<file path="config.mk">
export PLATFORM = ihp-sg13g2
export DESIGN_NAME = sync_fifo_ctrl
export DESIGN_NICKNAME = d
export VERILOG_FILES = /design/src/rtl/sync_fifo_ctrl.sv
export SDC_FILE = /design/constraint.sdc
export NUM_CORES = 1
export LEC_CHECK = 0
export BUFFER_PORTS_ARGS = -buffer_cell sg13g2_buf_4
export CORE_UTILIZATION = 49
export CTS_CLUSTER_SIZE = 6
export DETAILED_ROUTE_END_ITERATION = 16
export PLACE_DENSITY = 0.79
export SLEW_MARGIN = 20
export SYNTH_ARGS = -nofsm -noshare
export SYNTH_HDL_FRONTEND = slang
export SYNTH_SLANG_ARGS = --single-unit
</file>
<file path="constraint.sdc">
create_clock -name CLK -period 1.35 [get_ports CLK]
set_input_delay 0.27 -clock CLK [delete_from_list [all_inputs] [get_ports CLK]]
set_output_delay 0.27 -clock CLK [all_outputs]
set_load 0.02 [all_outputs]
</file>
<file path="src/rtl/sync_fifo_ctrl.sv">
// sync_fifo_ctrl: single-clock FIFO with registered read port, occupancy count,
// almost-full/almost-empty thresholds, synchronous flush and sticky error flags.
module sync_fifo_ctrl #(
  parameter int DATA_WD = 8,
  parameter int FIFO_DP = 8,
  parameter int PTR_WD  = $clog2(FIFO_DP) + 1,
  parameter int AF_LVL  = FIFO_DP - 2,
  parameter int AE_LVL  = 2
) (
  input  logic               CLK,
  input  logic               RST,
  input  logic               FLUSH,
  input  logic [DATA_WD-1:0] WR_DATA,
  input  logic               W_INC,
  input  logic               R_INC,
  output logic [DATA_WD-1:0] RD_DATA,
  output logic               RD_VALID,
  output logic               FULL,
  output logic               EMPTY,
  output logic               ALMOST_FULL,
  output logic               ALMOST_EMPTY,
  output logic [PTR_WD-1:0]  COUNT,
  output logic               OVERFLOW,
  output logic               UNDERFLOW
);

  localparam int AW = PTR_WD - 1;
  localparam logic [PTR_WD-1:0] DEPTH_C = PTR_WD'(FIFO_DP);
  localparam logic [PTR_WD-1:0] AF_C    = PTR_WD'(AF_LVL);
  localparam logic [PTR_WD-1:0] AE_C    = PTR_WD'(AE_LVL);
  localparam logic [PTR_WD-1:0] ONE_C   = PTR_WD'(1);

  logic [DATA_WD-1:0] mem_q [FIFO_DP];

  logic [PTR_WD-1:0]  wr_ptr_q, wr_ptr_d;
  logic [PTR_WD-1:0]  rd_ptr_q, rd_ptr_d;
  logic [PTR_WD-1:0]  count_q, count_d;
  logic [DATA_WD-1:0] rd_data_q, rd_data_d;
  logic               rd_valid_q, rd_valid_d;
  logic               ovf_q, ovf_d;
  logic               udf_q, udf_d;
  logic               wr_acc, rd_acc;
  logic [AW-1:0]      wr_addr, rd_addr;

  // Status flags decode from the registered count only, so they never see inputs.
  assign FULL         = (count_q == DEPTH_C);
  assign EMPTY        = (count_q == '0);
  assign ALMOST_FULL  = (count_q >= AF_C);
  assign ALMOST_EMPTY = (count_q <= AE_C);

  assign COUNT     = count_q;
  assign RD_DATA   = rd_data_q;
  assign RD_VALID  = rd_valid_q;
  assign OVERFLOW  = ovf_q;
  assign UNDERFLOW = udf_q;

  assign wr_addr = wr_ptr_q[AW-1:0];
  assign rd_addr = rd_ptr_q[AW-1:0];

  // Acceptance gated on current state; flush overrides all requests.
  always_comb begin
    wr_acc     = W_INC & ~FULL  & ~FLUSH;
    rd_acc     = R_INC & ~EMPTY & ~FLUSH;
    wr_ptr_d   = wr_ptr_q;
    rd_ptr_d   = rd_ptr_q;
    count_d    = count_q;
    rd_data_d  = rd_data_q;
    rd_valid_d = 1'b0;
    ovf_d      = ovf_q | (W_INC & FULL);
    udf_d      = udf_q | (R_INC & EMPTY);
    if (FLUSH) begin
      wr_ptr_d = '0;
      rd_ptr_d = '0;
      count_d  = '0;
      ovf_d    = 1'b0;
      udf_d    = 1'b0;
    end else begin
      if (wr_acc) wr_ptr_d = wr_ptr_q + ONE_C;
      if (rd_acc) begin
        rd_ptr_d   = rd_ptr_q + ONE_C;
        rd_data_d  = mem_q[rd_addr];
        rd_valid_d = 1'b1;
      end
      // Count tracks wr_ptr - rd_ptr; simultaneous accepts cancel.
      case ({wr_acc, rd_acc})
        2'b10:   count_d = count_q + ONE_C;
        2'b01:   count_d = count_q - ONE_C;
        default: count_d = count_q;
      endcase
    end
  end

  // Control state register with asynchronous reset.
  always_ff @(posedge CLK or posedge RST) begin
    if (RST) begin
      wr_ptr_q   <= '0;
      rd_ptr_q   <= '0;
      count_q    <= '0;
      rd_data_q  <= '0;
      rd_valid_q <= 1'b0;
      ovf_q      <= 1'b0;
      udf_q      <= 1'b0;
    end else begin
      wr_ptr_q   <= wr_ptr_d;
      rd_ptr_q   <= rd_ptr_d;
      count_q    <= count_d;
      rd_data_q  <= rd_data_d;
      rd_valid_q <= rd_valid_d;
      ovf_q      <= ovf_d;
      udf_q      <= udf_d;
    end
  end

  // Storage array; not reset, contents are only reachable through the pointers.
  always_ff @(posedge CLK) begin
    if (wr_acc) mem_q[wr_addr] <= WR_DATA;
  end

endmodule

</file>
<file path="ihp-sg13g2_excerpts/config.mk">
# Excerpt of ihp-sg13g2/config.mk
# A value set with ?= is a default, which the design's own settings replace.
export DONT_USE_CELLS += \
sg13g2_lgcp_1 \
sg13g2_sighold \
sg13g2_slgcp_1 \
sg13g2_dfrbp_2
export IO_PLACER_V ?= Metal2
export IO_PLACER_H ?= Metal3
export CORE_MARGIN ?= 17.5
export PLACE_DENSITY ?= 0.65
export MIN_ROUTING_LAYER    ?= Metal2
export MAX_ROUTING_LAYER    ?= Metal5
</file>
<file path="ihp-sg13g2_excerpts/tech.lef">
# Excerpt of ihp-sg13g2/lef/sg13g2_tech.lef
LAYER Metal2
  TYPE ROUTING ;
  DIRECTION VERTICAL ;
  PITCH 0.48 ;
  WIDTH 0.20 ;
END Metal2
LAYER Metal3
  TYPE ROUTING ;
  DIRECTION HORIZONTAL ;
  PITCH 0.42 ;
  WIDTH 0.20 ;
END Metal3
LAYER Metal4
  TYPE ROUTING ;
  DIRECTION VERTICAL ;
  PITCH 0.48 ;
  WIDTH 0.20 ;
END Metal4
LAYER Metal5
  TYPE ROUTING ;
  DIRECTION HORIZONTAL ;
  PITCH 0.42 ;
  WIDTH 0.20 ;
END Metal5
# Excerpt of ihp-sg13g2/lef/sg13g2_stdcell.lef
SITE CoreSite
  CLASS CORE ;
  SIZE 0.48 BY 3.78 ;
END CoreSite
</file>
<file path="ihp-sg13g2_excerpts/setRC.tcl">
# Excerpt of ihp-sg13g2/setRC.tcl
# Resistance in kohm and capacitance in pF, per um of wire. Final timing uses extracted values instead.
set_layer_rc -layer Metal2 -resistance 2.53519E-03 -capacitance 1.69121E-04
set_layer_rc -layer Metal3 -resistance 1.54329E-03 -capacitance 1.82832E-04
set_layer_rc -layer Metal4 -resistance 6.31424E-04 -capacitance 1.66454E-04
set_layer_rc -layer Metal5 -resistance 6.84051E-04 -capacitance 8.57431E-05
set_wire_rc -signal -resistance 2.07259E-03 -capacitance 1.73072E-04
set_wire_rc -clock -resistance 2.48603E-03 -capacitance 1.44812E-04
</file>
<file path="ihp-sg13g2_excerpts/cells.lib">
/* Parts of the Liberty data used for synthesis and timing (excerpt, values as in the source). It
   holds, for a selection of cell families, the type with the most total area after synthesis of the
   first run. Some cells of the worst setup path after synthesis of the first run are included. Some
   of that path's arcs have their delay table, in full. Where several tables fit an arc's edges, the
   slowest sets its delay; tables that set no delay on this path are left out. The other tables are
   samples, cut to their first index points. Everything else is left out. */
/* ihp-sg13g2/lib/sg13g2_stdcell_typ_1p20V_25C.lib */
library (sg13g2_stdcell_typ_1p20V_25C) {
  delay_model : table_lookup;
  capacitive_load_unit (1,pf);
  leakage_power_unit : "1pW";
  time_unit : "1ns";
  voltage_unit : "1V";
  nom_temperature : 25;
  nom_voltage : 1.2;
  operating_conditions (sg13g2_stdcell_typ_1p20V_25C) {
    process : 1;
    temperature : 25;
    voltage : 1.2;
  }
  power_lut_template (POWER_7x7ds1) {
    variable_1 : input_transition_time;
    variable_2 : total_output_net_capacitance;
  }
  lu_table_template (TIMING_DELAY_7x7ds1) {
    variable_1 : input_net_transition;
    variable_2 : total_output_net_capacitance;
  }
  power_lut_template (passive_POWER_7x1ds1) {
    variable_1 : input_transition_time;
  }
  cell (sg13g2_a21oi_1) {
    area : 9.072;
    cell_leakage_power : 114.477;
    pin (Y) {
      direction : "output";
      function : "!((A1*A2)+B1)";
    }
    pin (A1) {
      direction : "input";
      capacitance : 0.00301392;
    }
    pin (A2) {
      direction : "input";
      capacitance : 0.00304949;
    }
    pin (B1) {
      direction : "input";
      capacitance : 0.00287829;
    }
  }
  cell (sg13g2_a21oi_2) {
    area : 14.5152;
    pin (Y) {
      direction : "output";
      function : "!((A1*A2)+B1)";
      timing () {
        related_pin : "B1";
        timing_sense : negative_unate;
        timing_type : combinational;
        when : "(A1 * !A2)";
        cell_rise (TIMING_DELAY_7x7ds1) {
          index_1 ("0.0186, 0.0966, 0.174, 0.3294, 0.6408, 1.263, 2.5074");
          index_2 ("0.001, 0.0468, 0.078, 0.1296, 0.216, 0.36, 0.6");
          values ( \
            "0.0401992, 0.177198, 0.267732, 0.416975, 0.666553, 1.08196, 1.77466", \
            "0.0660543, 0.212434, 0.303201, 0.452871, 0.702881, 1.11871, 1.81278", \
            "0.0811689, 0.246335, 0.338157, 0.487712, 0.737717, 1.15453, 1.84717", \
            "0.101726, 0.305888, 0.406276, 0.560024, 0.810386, 1.22611, 1.91903", \
            "0.129708, 0.396979, 0.519972, 0.694218, 0.957056, 1.37613, 2.06865", \
            "0.166471, 0.522301, 0.680492, 0.899651, 1.20706, 1.66057, 2.36242", \
            "0.214104, 0.6855, 0.900527, 1.18816, 1.58371, 2.13, 2.91472" \
          );
        }
      }
    }
    pin (A1) {
      direction : "input";
      capacitance : 0.00581304;
    }
    pin (A2) {
      direction : "input";
      capacitance : 0.00608028;
    }
    pin (B1) {
      direction : "input";
      capacitance : 0.00564011;
    }
  }
  cell (sg13g2_buf_4) {
    area : 14.5152;
    cell_leakage_power : 337.354;
    pin (X) {
      direction : "output";
      function : "A";
    }
    pin (A) {
      direction : "input";
      capacitance : 0.00370215;
    }
  }
  cell (sg13g2_dfrbpq_1) {
    area : 48.9888;
    cell_leakage_power : 510.516;
    pin (Q) {
      direction : "output";
      function : "IQ";
    }
    pin (CLK) {
      direction : "input";
      capacitance : 0.00276968;
      internal_power () {
        rise_power (passive_POWER_7x1ds1) {
          index_1 ("0.0186, 0.0966, 0.174");
          values ( \
            "0.0110468, 0.0106605, 0.0106869" \
          );
        }
      }
    }
    pin (D) {
      direction : "input";
      capacitance : 0.00141962;
    }
    pin (RESET_B) {
      direction : "input";
      capacitance : 0.00508666;
    }
    ff (IQ,IQN) {
      clear : "RESET_B'";
      clocked_on : "CLK";
      next_state : "D";
    }
  }
  cell (sg13g2_mux2_1) {
    area : 18.144;
    cell_leakage_power : 246.339;
    pin (X) {
      direction : "output";
      function : "(!S*A0)+(S*A1)";
      timing () {
        related_pin : "S";
        timing_sense : negative_unate;
        timing_type : combinational;
        when : "(A0 * !A1)";
        cell_fall (TIMING_DELAY_7x7ds1) {
          index_1 ("0.0186, 0.0966, 0.174, 0.3294, 0.6408, 1.263, 2.5074");
          index_2 ("0.001, 0.0234, 0.039, 0.0648, 0.108, 0.18, 0.3");
          values ( \
            "0.138607, 0.204684, 0.240811, 0.299048, 0.395457, 0.555442, 0.821987", \
            "0.171992, 0.237997, 0.274246, 0.332492, 0.428918, 0.58914, 0.855724", \
            "0.193266, 0.259153, 0.295551, 0.353757, 0.450214, 0.610351, 0.876965", \
            "0.223782, 0.289763, 0.326061, 0.384371, 0.480781, 0.640974, 0.90745", \
            "0.268417, 0.334422, 0.370815, 0.429111, 0.525507, 0.685743, 0.952196", \
            "0.330238, 0.396961, 0.433315, 0.491585, 0.588106, 0.748273, 1.01484", \
            "0.412935, 0.481315, 0.517845, 0.576458, 0.672935, 0.833431, 1.0999" \
          );
        }
      }
      internal_power () {
        related_pin : "S";
        rise_power (POWER_7x7ds1) {
          index_1 ("0.0186, 0.0966");
          index_2 ("0.001, 0.0234");
          values ( \
            "0.00907677, 0.00945737", \
            "0.00898543, 0.00934673" \
          );
        }
      }
    }
    pin (A0) {
      direction : "input";
      capacitance : 0.00278055;
    }
    pin (A1) {
      direction : "input";
      capacitance : 0.00288461;
    }
    pin (S) {
      direction : "input";
      capacitance : 0.00505031;
    }
  }
  cell (sg13g2_nand2_1) {
    area : 7.2576;
    pin (Y) {
      direction : "output";
      function : "!(A*B)";
      timing () {
        related_pin : "B";
        timing_sense : negative_unate;
        timing_type : combinational;
        cell_fall (TIMING_DELAY_7x7ds1) {
          index_1 ("0.0186, 0.0966, 0.174, 0.3294, 0.6408, 1.263, 2.5074");
          index_2 ("0.001, 0.0234, 0.039, 0.0648, 0.108, 0.18, 0.3");
          values ( \
            "0.0350609, 0.128175, 0.191859, 0.297118, 0.473446, 0.766725, 1.25585", \
            "0.0596944, 0.16506, 0.229528, 0.335047, 0.5114, 0.805367, 1.2942", \
            "0.0739712, 0.196359, 0.264002, 0.370969, 0.547623, 0.84148, 1.33094", \
            "0.0923331, 0.247586, 0.323694, 0.43819, 0.618674, 0.913244, 1.40263", \
            "0.116725, 0.327295, 0.421046, 0.55329, 0.750662, 1.05624, 1.54838", \
            "0.151386, 0.445147, 0.56843, 0.735453, 0.970356, 1.31214, 1.83084", \
            "0.202186, 0.606791, 0.781096, 1.00635, 1.30755, 1.72415, 2.31785" \
          );
        }
      }
    }
    pin (A) {
      direction : "input";
      capacitance : 0.00288593;
    }
    pin (B) {
      direction : "input";
      capacitance : 0.00297812;
    }
  }
  cell (sg13g2_nor2_1) {
    area : 7.2576;
    cell_leakage_power : 82.9235;
    pin (Y) {
      direction : "output";
      function : "!(A+B)";
    }
    pin (A) {
      direction : "input";
      capacitance : 0.00304068;
    }
    pin (B) {
      direction : "input";
      capacitance : 0.00291906;
    }
  }
}
</file>
# Word-level counts from Yosys, hierarchy flattened
# Memories as Yosys holds them, arrays and structs flattened. A register that Yosys moved wholly into a read port is not among the register bits.
# Cells that the tools add are included.
# totals
reg_bits,15
ramBits,64
in_bits,13
output_inout_bits,19
word_cells,44
memories,1
# classes
addsub,4
n_lt_le_gt_ge,2
n_eq_ne,3
muxes,12
n_bitwise,11
n_reduce_logical,5
# mem_list
name,words,width,rd,rd_clocked_by_memory_dff,wr,line,source
mem_q,8,8,1,1,1,33,logic [DATA_WD-1:0] mem_q [FIFO_DP];
# op_table
operator,n
$mux 4,5
$add 4x1->4 const B,3
$pmux 4 s2,1
$and 1x1->1,6
$mux 1,6
$eq 4x4->1 const B,1
$ge 4x3->1 const B,1
$le 4x2->1 const B,1
$logic_not 4->1,1
$reduce_bool 2->1,2
$sub 4x1->4 const B,1
$not 1->1,3
$reduce_bool 3->1,1
$eq 2x1->1 const B,1
$eq 2x2->1 const B,1
$or 1x1->1,2
$reduce_and 2->1,1

# Longest topological paths before layout
# Gate-level depths: netlist of the first run.
# depth
word_depth,7
depth_mapped,6
ltp_nobuf,4

# Least setup slack after synthesis of the first run
# OpenSTA, ideal clock, no wires.
# synth_path
path_type,input to register
from,input W_INC
to,memory mem_q[5][0]
setup_ps,122
arrival_ps,900
t_required_ps,1228
path_slack_ps,328
cell_stages,6
path_buffers,2
path_cell_list,buf_8 -> nand2_1 -> a21oi_2 -> and3_1 -> buf_8 -> mux2_1
# synth_between
elab_chain_len,4
# synth_lines
item,line,source
start: declaration,14,"input logic W_INC,"
$and 1x1->1 (2 in a row),62,wr_acc = W_INC & ~FULL & ~FLUSH;
$mux 1,116,if (wr_acc) mem_q[wr_addr] <= WR_DATA;
$mux 1 (not written as such),116,
end: declaration,33,
# No other way between the ends.

# Worst setup path in the final report of the first run
# layout_path
from,register count_q[0] (netlist: COUNT[0])
to,output EMPTY
# layout_between
elab_chain_len,1
# layout_lines
item,line,source
start: declaration,37,"logic [PTR_WD-1:0] count_q, count_d;"
start signal: assignment,106,count_q <= count_d;
$logic_not 4->1,47,assign EMPTY = (count_q == '0);
end: declaration,19,"output logic EMPTY,"
# No other way between the ends.

# The excerpt's cells in the synthesized netlist of the first run
# synth_cells_by_type
lib_cell,n,total_area_um2
dfrbpq_1,85,4164.0
mux2_1,106,1923.3
buf_4,8,116.1
a21oi_1,9,81.6
nor2_1,9,65.3
a21oi_2,2,29.0
nand2_1,4,29.0
types not in the excerpt (25),73,1007.0
total,296,7415.4

# Worst setup path after synthesis of the first run, arc by arc
# OpenSTA, ideal clock, no wires.
# synth_launch
path_type,input to register
input_arrival_ns,0.2700
# synth_path_arcs
lib_cell,pins,edge_in_out,input_transition_ns,load_pF,arc_delay_ns,t_out_ns
buf_8,A -> X,rise -> rise,0.0000,0.0297,0.0580,0.3280
nand2_1,B -> Y,rise -> fall,0.0274,0.0055,0.0568,0.3848
a21oi_2,B1 -> Y,fall -> rise,0.0480,0.0225,0.1159,0.5007
and3_1,B -> X,rise -> rise,0.1208,0.0087,0.1633,0.6640
buf_8,A -> X,rise -> rise,0.0551,0.0408,0.0892,0.7533
mux2_1,S -> X,rise -> fall,0.0351,0.0014,0.1469,0.9002
# synth_path_end
arrival_ns,0.9002
t_required_ns,1.2284
path_slack_ns,0.3282

==> results of run 1 <==
worst register-to-register path, delay by kind of cell, from the launching register on:
family                 cells  stage delay, ns
DFF                        1            0.22
muxes                      1            0.21
buffers and inverters      2            0.32
AOI/OAI and AO/OA          1            0.13
and+or+nand+nor            2            0.23
synthesized netlist by cell type (4+ instances only):
library cell	number	area [um^2]
o21ai_1	4	36.3
nand2_2	4	43.5
dfrbpq_1	85	4160
nor2_1	9	65.3
buf_8	4	94.3
or2_1	4	36.3
buf_4	8	116
nand2b_1	4	36.3
mux4_1	8	305
nand3_1	6	54.4
nor2b_1	5	45.4
a21oi_1	9	81.6
mux2_1	106	1920
nand2_1	4	29.0
inv_1	4	21.8
buf_1	4	29.0
path summary, 6_finish.rpt:
kind,start,to,slack [ns],cells past startpoint
setup / recovery,COUNT[0],EMPTY,0.08,3
hold / removal,FLUSH,wr_ptr_q[1],0.10,2
setup reg to reg,COUNT[0],mem_q[7][7],0.13,6
hold reg to reg,UNDERFLOW,UNDERFLOW,0.29,2
max in group asynchronous,RST,RD_DATA[2],0.78,3
min in group asynchronous,RST,UNDERFLOW,0.36,2
through the flow:
step,instance area [um^2],total power (uW),hold WS [ns]
4_1_cts,8810,6490,0.0988
5_1_grt,8840,6680,0.0796
3_5_place_dp,8360,4930,0.283
2_1_floorplan,7870,4620,0.289
3_3_place_gp,8360,4910,0.276
6_report,8840,6450,0.100
repair_timing:
item                                    CTS  global route
resized for setup                         1             6
endpoints found under the setup margin    1             3
setup buffers                             0             1
hold buffers                              0             0
gates cloned                              0             0
pin swaps                                 0             2
routing by layer:
layer / track usage, % / wire [um] / part of all wire (%)
Metal2: 16.1 / 5890 / 52
Metal3: 10.9 / 5230 / 46
Metal4: 0 / 286 / 2.5
Metal5: 0 / 0 / 0
cell type report:
cell class / count / area, um^2 / share of cell area [%]
flip-flops and latches: 85 / 4170 / 47.2
repair buffers: 60 / 777 / 8.79
clock buffers: 17 / 392 / 4.43
tie cells: 64 / 464 / 5.26
clock inverters: 11 / 59.9 / 0.677
inverters: 4 / 21.8 / 0.246
multi-input cells: 187 / 2960 / 33.4
state kept, by name, indices dropped and copies added, names as in the netlist:
name	cells
wr_ptr_q	3
OVERFLOW	1
COUNT	4
RD_VALID	1
mem_q	64
rd_ptr_q	3
UNDERFLOW	1
RD_DATA	8
kinds of logic after synthesis:
family                    synth area share [%]
AOI/OAI and AO/OA                         2.69
other                                   0.0979
DFF                                       56.2
and+or+nand+nor                           6.34
buffers and inverters                     3.89
muxes                                     30.0
xor gates and xnor gates                 0.783
power by group:
| group | internal, uW | switching [uW] | total [uW] |
|---|---|---|---|
| combinational | 517 | 307 | 823 |
| sequential | 3920 | 149 | 4070 |
| clock | 917 | 645 | 1560 |
==> results.md, run 1 <==
* Sequential fraction of the synthesis area at 56.2%
* TritonCTS clock tree: built
* Crit path capture type: output pin
* Starting Density at 50.1%
* Die area at 25000 um^2
* Minimum clock period at 1.27 ns
* # Taps at 0
* GRT Util Overall at 6.62%
* Most frequent cells in the layout: mux2_1, dfrbpq_1, tiehi
* Status: complete, but fails checks
* Drt pass-1 iters at 4
* Vias per cell at 5.75
* Via count at 2461
* Setup violations, final at 0
* RSZ-0062 raised after global routing: false
* Die X at 158 um
* Detail Route Antenna Nets at 0
* Mapped Avg Cell Area at 25.1 um^2
* Clock transition at path regs at 0.04 ns
* Startpoint types: flip-flop
* Drt drc at 0
* Max VDD drop at 16300 uV
* Root Driver: buf_4
* TNS Setup at 0 ns
* Max incr delay on CP at 0.27 ns
* Fin crit share at 93.8%
* Layout Cells excl Fill at 428
* Fin. Hold Viols at 0
* Failing checks: max-fanout violations
* Clock Path Buffers at 2
* Clock net sink count at 85
* Vias in the first global route at 2731
* Yosys warning total at 1
* Max Clock Skew at 0.00694 ns
* Ordered list of cells on the worst path: or4_1 -> inv_1 -> buf_4
* Worst skew pair latency at 0.33 ns
* # diodes at 0
* DIE HEIGHT at 158 um
* Post-layout util at 59.7%
* Global-route wire length before repair at 18.3 mm
* Actual slew at the worst max-slew pin at 0.280 ns
* PnR worst setup slack at 0.0832 ns
* Gate Count Post-Synth at 296
* Critical path type: flip-flop to output pin
* Most common cell after layout, fill and taps aside: mux2_1
* Pins over their fanout limit at 1
* Post-Syn Area at 7420 um^2
* CTS H-tree lvls at 4
* GPL Wtd Cong at 0.455
* Layout cell share with drive strength beyond 1 at 17.5%
* Buf/Inv on CP at 2
* Max_slew headroom at 88.8%
* Worst hold-check path type: input port to flip-flop
* CP required at 1.08 ns
* Initial antenna violation count at 0
* Routed WL at 11.4 mm
* Rows at 32
* Largest net degree at the start of global routing at 17
* Port buffer count at 31
* Ys flop type: dfrbpq_1
* Lkg Pwr at 0.436 uW
* Achievable Freq at 789 MHz
* DRT iter0 DRCs at 93
* # fillers at 719
* Drt wl/cell at 26.6 um
* Area of the core at 14800 um^2
* #FFs+latches synth at 85
* CP max stage cell: or4_1
* Power per cell area at 730 nW/um^2
* Worst path top cell family by delay: simple AND/OR/NAND/NOR gates
* Final nets at 432
* Layout area overhead at 19.2%
* Hpwl dp at 8.37 mm
* CTS Buf Count at 17
* Fin. max-slew vios at 0
* Arr. time, crit path at 1.00 ns
* Max-Cap Viols at 0
* I/O pin count at 32
* Dpl ws at 0.104 ns
* Yosys cell types at 32
* Crit path max fanout at 6
* Number of instances in the placed design at 399
* GRT overflow at 0
No activity file was read; power rests on OpenSTA's default activity.
==> run 2: changes to the inputs <==
Settings changed: CORE_MARGIN set to 20, CTS_BUF_LIST set to sg13g2_buf_16.
==> results.md, run 2 (synthesis gave the netlist of run 1 again) <==
* Status: complete, but fails checks (unchanged)
* Failing checks: max-fanout violations (unchanged)
* Max incr delay on CP at 0.23 ns (was 0.27 ns)
* Power per cell area at 829 nW/um^2 (was 730 nW/um^2)
* Max_slew headroom at 89.2% (was 88.8%)
* Area of the core at 14300 um^2 (was 14800 um^2)
* Drt drc at 0 (unchanged)
* Vias in the first global route at 2663 (was 2731)
* Layout cell share with drive strength beyond 1 at 14.6% (was 17.5%)
* TritonCTS clock tree: built (unchanged)
* Fin crit share at 89.9% (was 93.8%)
* Via count at 2492 (was 2461)
* Max VDD drop at 22000 uV (was 16300 uV)
* CTS H-tree lvls at 4 (unchanged)
* NetSw at 1260 uW (was 1100 uW)
* Sw Ratio at 16.7% (was 17.1%)
* Post-CTS sizing at 0 (was 1)
* Layout area overhead at 22.7% (was 19.2%)
* # diodes at 0 (unchanged)
* GPL Wtd Cong at 0.473 (was 0.455)
* Share of power burned in registers at 54.0% (was 63.0%)
* Ordered list of cells on the worst path: buf_1 -> or2_1 -> a21oi_1 -> buf_4 (was or4_1 -> inv_1 -> buf_4)
* Number of instances in the placed design at 396 (was 399)
* DIE HEIGHT at 163 um (was 158 um)
* Minimum clock period at 1.21 ns (was 1.27 ns)
* CP max stage cell: dfrbpq_1 (was or4_1)
* # fillers at 655 (was 719)
* I/O pin count at 32 (unchanged)
* Setup violations, final at 0 (unchanged)
* Pins over their fanout limit at 1 (unchanged)
* Max FFs per register at 64 (unchanged)
* Largest net degree at the start of global routing at 17 (unchanged)
* Max Clock Skew at 0.0117 ns (was 0.00694 ns)
* Logic pwr share at 11.0% (was 12.8%)
* Most common cell after layout, fill and taps aside: mux2_1 (unchanged)
* CTS Buf Count at 17 (unchanged)
* Clock Path Buffers at 2 (unchanged)
* Most frequent cells in the layout: mux2_1, dfrbpq_1, tiehi (unchanged)
* Startpoint types: flip-flop (unchanged)
* GRT overflow at 0 (unchanged)
* Max-Cap Viols at 0 (unchanged)
* Clock transition at path regs at 0.02 ns (was 0.04 ns)
* Achievable Freq at 824 MHz (was 789 MHz)
* GRT Util Overall at 6.28% (was 6.62%)
* Detail Route Antenna Nets at 0 (unchanged)
* Arr. time, crit path at 0.94 ns (was 1.00 ns)
* Final nets at 428 (was 432)
* Routed WL at 11.7 mm (was 11.4 mm)
* Fin. max-slew vios at 0 (unchanged)
* Fin. Hold Viols at 0 (unchanged)
* Multi-input combinational cell area at 2960 um^2 (unchanged)
* Drt pass-1 iters at 4 (unchanged)
* Drt wl/cell at 27.5 um (was 26.6 um)
* Critical path type: flip-flop to output pin (unchanged)
* Clock net sink count at 85 (unchanged)
* Rows at 31 (was 32)
* CP required at 1.08 ns (about the same)
* Post-CTS Setup Bufs at 0 (unchanged)
* Port buffer count at 31 (unchanged)
* Actual slew at the worst max-slew pin at 0.271 ns (was 0.280 ns)
* Clock power share at 35.0% (was 24.2%)
* FF/Latch Area at 4160 um^2 (was 4170 um^2)
* Worst hold-check path type: input port to flip-flop (unchanged)
* Lkg Pwr at 0.401 uW (was 0.436 uW)
* Initial antenna violation count at 0 (unchanged)
* RSZ-0062 raised after global routing: false (unchanged)
* Global-route wire length before repair at 18.2 mm (was 18.3 mm)
* Layout Cells excl Fill at 424 (was 428)
* Crit path capture type: output pin (unchanged)
* Starting Density at 51.7% (was 50.1%)
* Crit path max fanout at 7 (was 6)
* Die X at 163 um (was 158 um)
* Vias per cell at 5.88 (was 5.75)
* Root Driver: buf_16 (was buf_4)
* Worst skew pair latency at 0.22 ns (was 0.33 ns)
* DRT iter0 DRCs at 171 (was 93)
* Hold-fix buffers, CTS at 0 (unchanged)
* Pint at 6280 uW (was 5350 uW)
* TNS Setup at 0 ns (unchanged)
* Reg with most FFs: mem_q (unchanged)
* # Taps at 0 (unchanged)
* Hpwl dp at 8.46 mm (was 8.37 mm)
* Die area at 26600 um^2 (was 25000 um^2)
run 2: cell types whose count changed in the layout (fill, tap and decap cells not counted), sizes merged:
cell  before  now
buf       77   73
run 2: power groups by stage:
stage | logic (uW) | clock network (uW) | registers (uW)
finish | 830 | 2640 | 4070
global route | 895 | 2750 | 4110
CTS | 840 | 2670 | 4080
detailed placement | 835 | 0 | 4100
global placement | 821 | 0 | 4090
floorplan | 505 | 0 | 4110
run 2: area by class of cell:
cell class                 instances  area share, %
inverter                           4          0.239
clock buffer                      17           8.48
multi-input combinational        187           32.5
tie                               64           5.11
clock inverter                    11          0.658
sequential                        85           45.8
timing repair buffer              56           7.24
run 2: final timing paths:
kind,slack [ns],startpoint,depth (start not counted),end
setup / recovery,0.14,COUNT[3],4,ALMOST_EMPTY
hold / removal,0.27,WR_DATA[5],2,mem_q[6][5]
setup reg to reg,0.16,COUNT[2],4,mem_q[5][6]
hold reg to reg,0.29,UNDERFLOW,2,UNDERFLOW
max in group asynchronous,0.72,RST,3,RD_DATA[0]
min in group asynchronous,0.30,RST,2,rd_ptr_q[1]
run 2: critical path: cells and delay by family (launching register included):
| family | cells | cell delay, ns |
|---|---|---|
| compound gates | 1 | 0.08 |
| buf+inv | 2 | 0.28 |
| simple gates | 1 | 0.14 |
| flops | 1 | 0.23 |
run 2: stage by stage:
step           power, uW  utilization, %  hold slack (ns)  cell area [um^2]  setup slack [ns]
2_1_floorplan       4620               -            0.289              7870             0.328
3_3_place_gp        4910            57.6            0.274              8260             0.149
3_5_place_dp        4930            57.6            0.281              8260             0.102
4_1_cts             7590            63.4            0.255              9100             0.112
5_1_grt             7760            63.4            0.247              9100            0.0511
6_report            7540            63.4            0.272              9100             0.136
run 2: metal layers:
layer | track usage (%) | wire length (um) | vias up
Metal4 | 0 | 292 | 0
Metal1 | - | - | 1324
Metal2 | 15.8 | 6190 | 1107
Metal3 | 9.98 | 5200 | 61
Metal5 | 0 | 0 | -
==> run 3: changes to the inputs <==
Settings changed: SETUP_SLACK_MARGIN set to 0.15.
==> results.md, run 3 (synthesis gave the netlist of run 1 again) <==
* CTS H-tree lvls at 4 (unchanged)
* Fin. max-slew vios at 0 (unchanged)
* Worst skew pair latency at 0.22 ns (about the same)
* Max-Cap Viols at 0 (unchanged)
* Total Power at 7550 uW (was 7540 uW)
* # diodes at 0 (unchanged)
* Setup violations, final at 0 (unchanged)
* Max Clock Skew at 0.0104 ns (was 0.0117 ns)
* Rows at 31 (unchanged)
* CTS Buf Count at 17 (unchanged)
* I/O pin count at 32 (unchanged)
* Critical path type: flip-flop to output pin (unchanged)
* Max incr delay on CP at 0.23 ns (about the same)
* # fillers at 655 (unchanged)
* Crit path capture type: output pin (unchanged)
* Drt drc at 0 (unchanged)
* Die X at 163 um (unchanged)
* CP required at 1.08 ns (about the same)
* Starting Density at 51.7% (unchanged)
* Max VDD drop at 15000 uV (was 22000 uV)
* Vias in the first global route at 2669 (was 2663)
* CP max stage cell: dfrbpq_1 (unchanged)
* # Taps at 0 (unchanged)
* Fin. Hold Viols at 0 (unchanged)
* DIE HEIGHT at 163 um (unchanged)
* Power per cell area at 821 nW/um^2 (was 829 nW/um^2)
* Clock Path Buffers at 2 (unchanged)
* Worst hold-check path type: input port to flip-flop (unchanged)
* Clock transition at path regs at 0.02 ns (about the same)
* Failing checks: max-fanout violations (unchanged)
* Minimum clock period at 1.16 ns (was 1.21 ns)
* Port buffer count at 31 (unchanged)
* Ordered list of cells on the worst path: buf_4 -> or2_1 -> a21oi_1 -> buf_4 (was buf_1 -> or2_1 -> a21oi_1 -> buf_4)
* Via count at 2476 (was 2492)
* DRT iter0 DRCs at 149 (was 171)
* Global-route wire length before repair at 18.2 mm (unchanged)
* RSZ-0062 raised after global routing: true (was false)
* Fin crit share at 85.8% (was 89.9%)
* GRT Util Overall at 6.28% (unchanged)
* Max_slew headroom at 89.7% (was 89.2%)
* Root Driver: buf_16 (unchanged)
* Most common cell after layout, fill and taps aside: mux2_1 (unchanged)
* GR Util Metal3 at 9.99% (was 9.98%)
* Layout area overhead at 24.1% (was 22.7%)
* Global routing Metal2 resource utilization at 15.8% (about the same)
* Drt pass-1 iters at 4 (unchanged)
* Lkg Pwr at 0.396 uW (was 0.401 uW)
* Pins over their fanout limit at 1 (unchanged)
* Detail Route Antenna Nets at 0 (unchanged)
* Hold-fix buffers, CTS at 0 (unchanged)
* Vias per cell at 5.72 (was 5.88)
* Most frequent cells in the layout: mux2_1, dfrbpq_1, tiehi (unchanged)
* Routed WL at 11.9 mm (was 11.7 mm)
* TritonCTS clock tree: built (unchanged)
* Status: complete, but fails checks (unchanged)
* TNS Setup at 0 ns (unchanged)
* Die area at 26600 um^2 (unchanged)
* Most used cell, CP: buf_4
* Arr. time, crit path at 0.89 ns (was 0.94 ns)
* Metal4 usage at 0% (unchanged)
* Hpwl dp at 8.46 mm (unchanged)
* Drt wl/cell at 27.4 um (was 27.5 um)
* Clock net sink count at 85 (unchanged)
* GPL Wtd Cong at 0.473 (unchanged)
* Startpoint types: flip-flop (unchanged)
* Max FFs per register at 64 (unchanged)
* Initial antenna violation count at 0 (unchanged)
* Achievable Freq at 863 MHz (was 824 MHz)
* Crit path max fanout at 7 (unchanged)
* Top Usage Layer GRT: Metal2 (unchanged)
* Largest net degree at the start of global routing at 17 (unchanged)
* Final nets at 437 (was 428)
* Layout cell share with drive strength beyond 1 at 17.3% (was 14.6%)
* Actual slew at the worst max-slew pin at 0.257 ns (was 0.271 ns)
* GRT overflow at 0 (unchanged)
* Area of the core at 14300 um^2 (unchanged)
* Reg with most FFs: mem_q (unchanged)
-- run 3: cell count changes in the layout (fill, tap and decap cells not counted) --
| cell | previous run | this run |
|---|---|---|
| buf_1 | 21 | 22 |
| and2_1 | 3 | 2 |
| dfrbpq_1 | 85 | 82 |
| buf_4 | 32 | 35 |
| buf_2 | 2 | 7 |
| dfrbpq_2 | 0 | 3 |
| and3_1 | 2 | 1 |
| and2_2 | 0 | 1 |
| and3_2 | 0 | 1 |
-- run 3: repair_timing --
item,4_1_cts,5_1_grt
pin swaps,2,1
endpoints found under the setup margin,5,31
resized for setup,2,9
setup buffers,2,7
-- run 3: stage by stage --
stage | hold slack (ns) | instances | worst slack [ns] | utilization (%) | area (um^2)
2_1_floorplan | 0.289 | 359 | 0.328 | - | 7870
3_3_place_gp | 0.274 | 396 | 0.149 | 57.6 | 8260
3_5_place_dp | 0.281 | 396 | 0.102 | 57.6 | 8260
4_1_cts | 0.255 | 426 | 0.145 | 63.6 | 9120
5_1_grt | 0.247 | 433 | 0.133 | 64.1 | 9200
6_report | 0.274 | 433 | 0.192 | 64.1 | 9200
-- run 3: worst paths after layout --
check	startpoint	to	slack, ns	depth (start not counted)
setup / recovery	COUNT[3]	ALMOST_EMPTY	0.19	4
hold / removal	WR_DATA[3]	mem_q[6][3]	0.27	2
setup reg to reg	COUNT[3]	RD_DATA[5]	0.21	6
min in group asynchronous	RST	rd_ptr_q[1]	0.30	2
hold reg to reg	OVERFLOW	OVERFLOW	0.29	2
max in group asynchronous	RST	RD_DATA[0]	0.72	3
-- run 3: layer usage --
| layer | share of wire (%) | wire [um] |
|---|---|---|
| Metal5 | 0 | 0 |
| Metal4 | 2.6 | 303 |
| Metal3 | 44 | 5260 |
| Metal2 | 53 | 6300 |
-- run 3: critical path, delay by kind of cell, from the launching register on --
kind | cells | cell delay (ns)
simple gates | 1 | 0.12
flops | 1 | 0.23
compound gates | 1 | 0.08
buf+inv | 2 | 0.25
-- run 3: report_power, final --
group          switching (uW)  internal (uW)
Clock                     796           1840
Sequential                145           3930
Combinational             321            521
-- run 3: cell type report --
cell class | count | area (um^2) | area share [%]
clock buffers | 17 | 771 | 8.38
clock inverters | 11 | 59.9 | 0.651
inverters | 4 | 21.8 | 0.237
multi-input cells | 187 | 2960 | 32.1
flip-flops and latches | 85 | 4170 | 45.3
tie cells | 64 | 464 | 5.05
repair buffers | 65 | 755 | 8.21
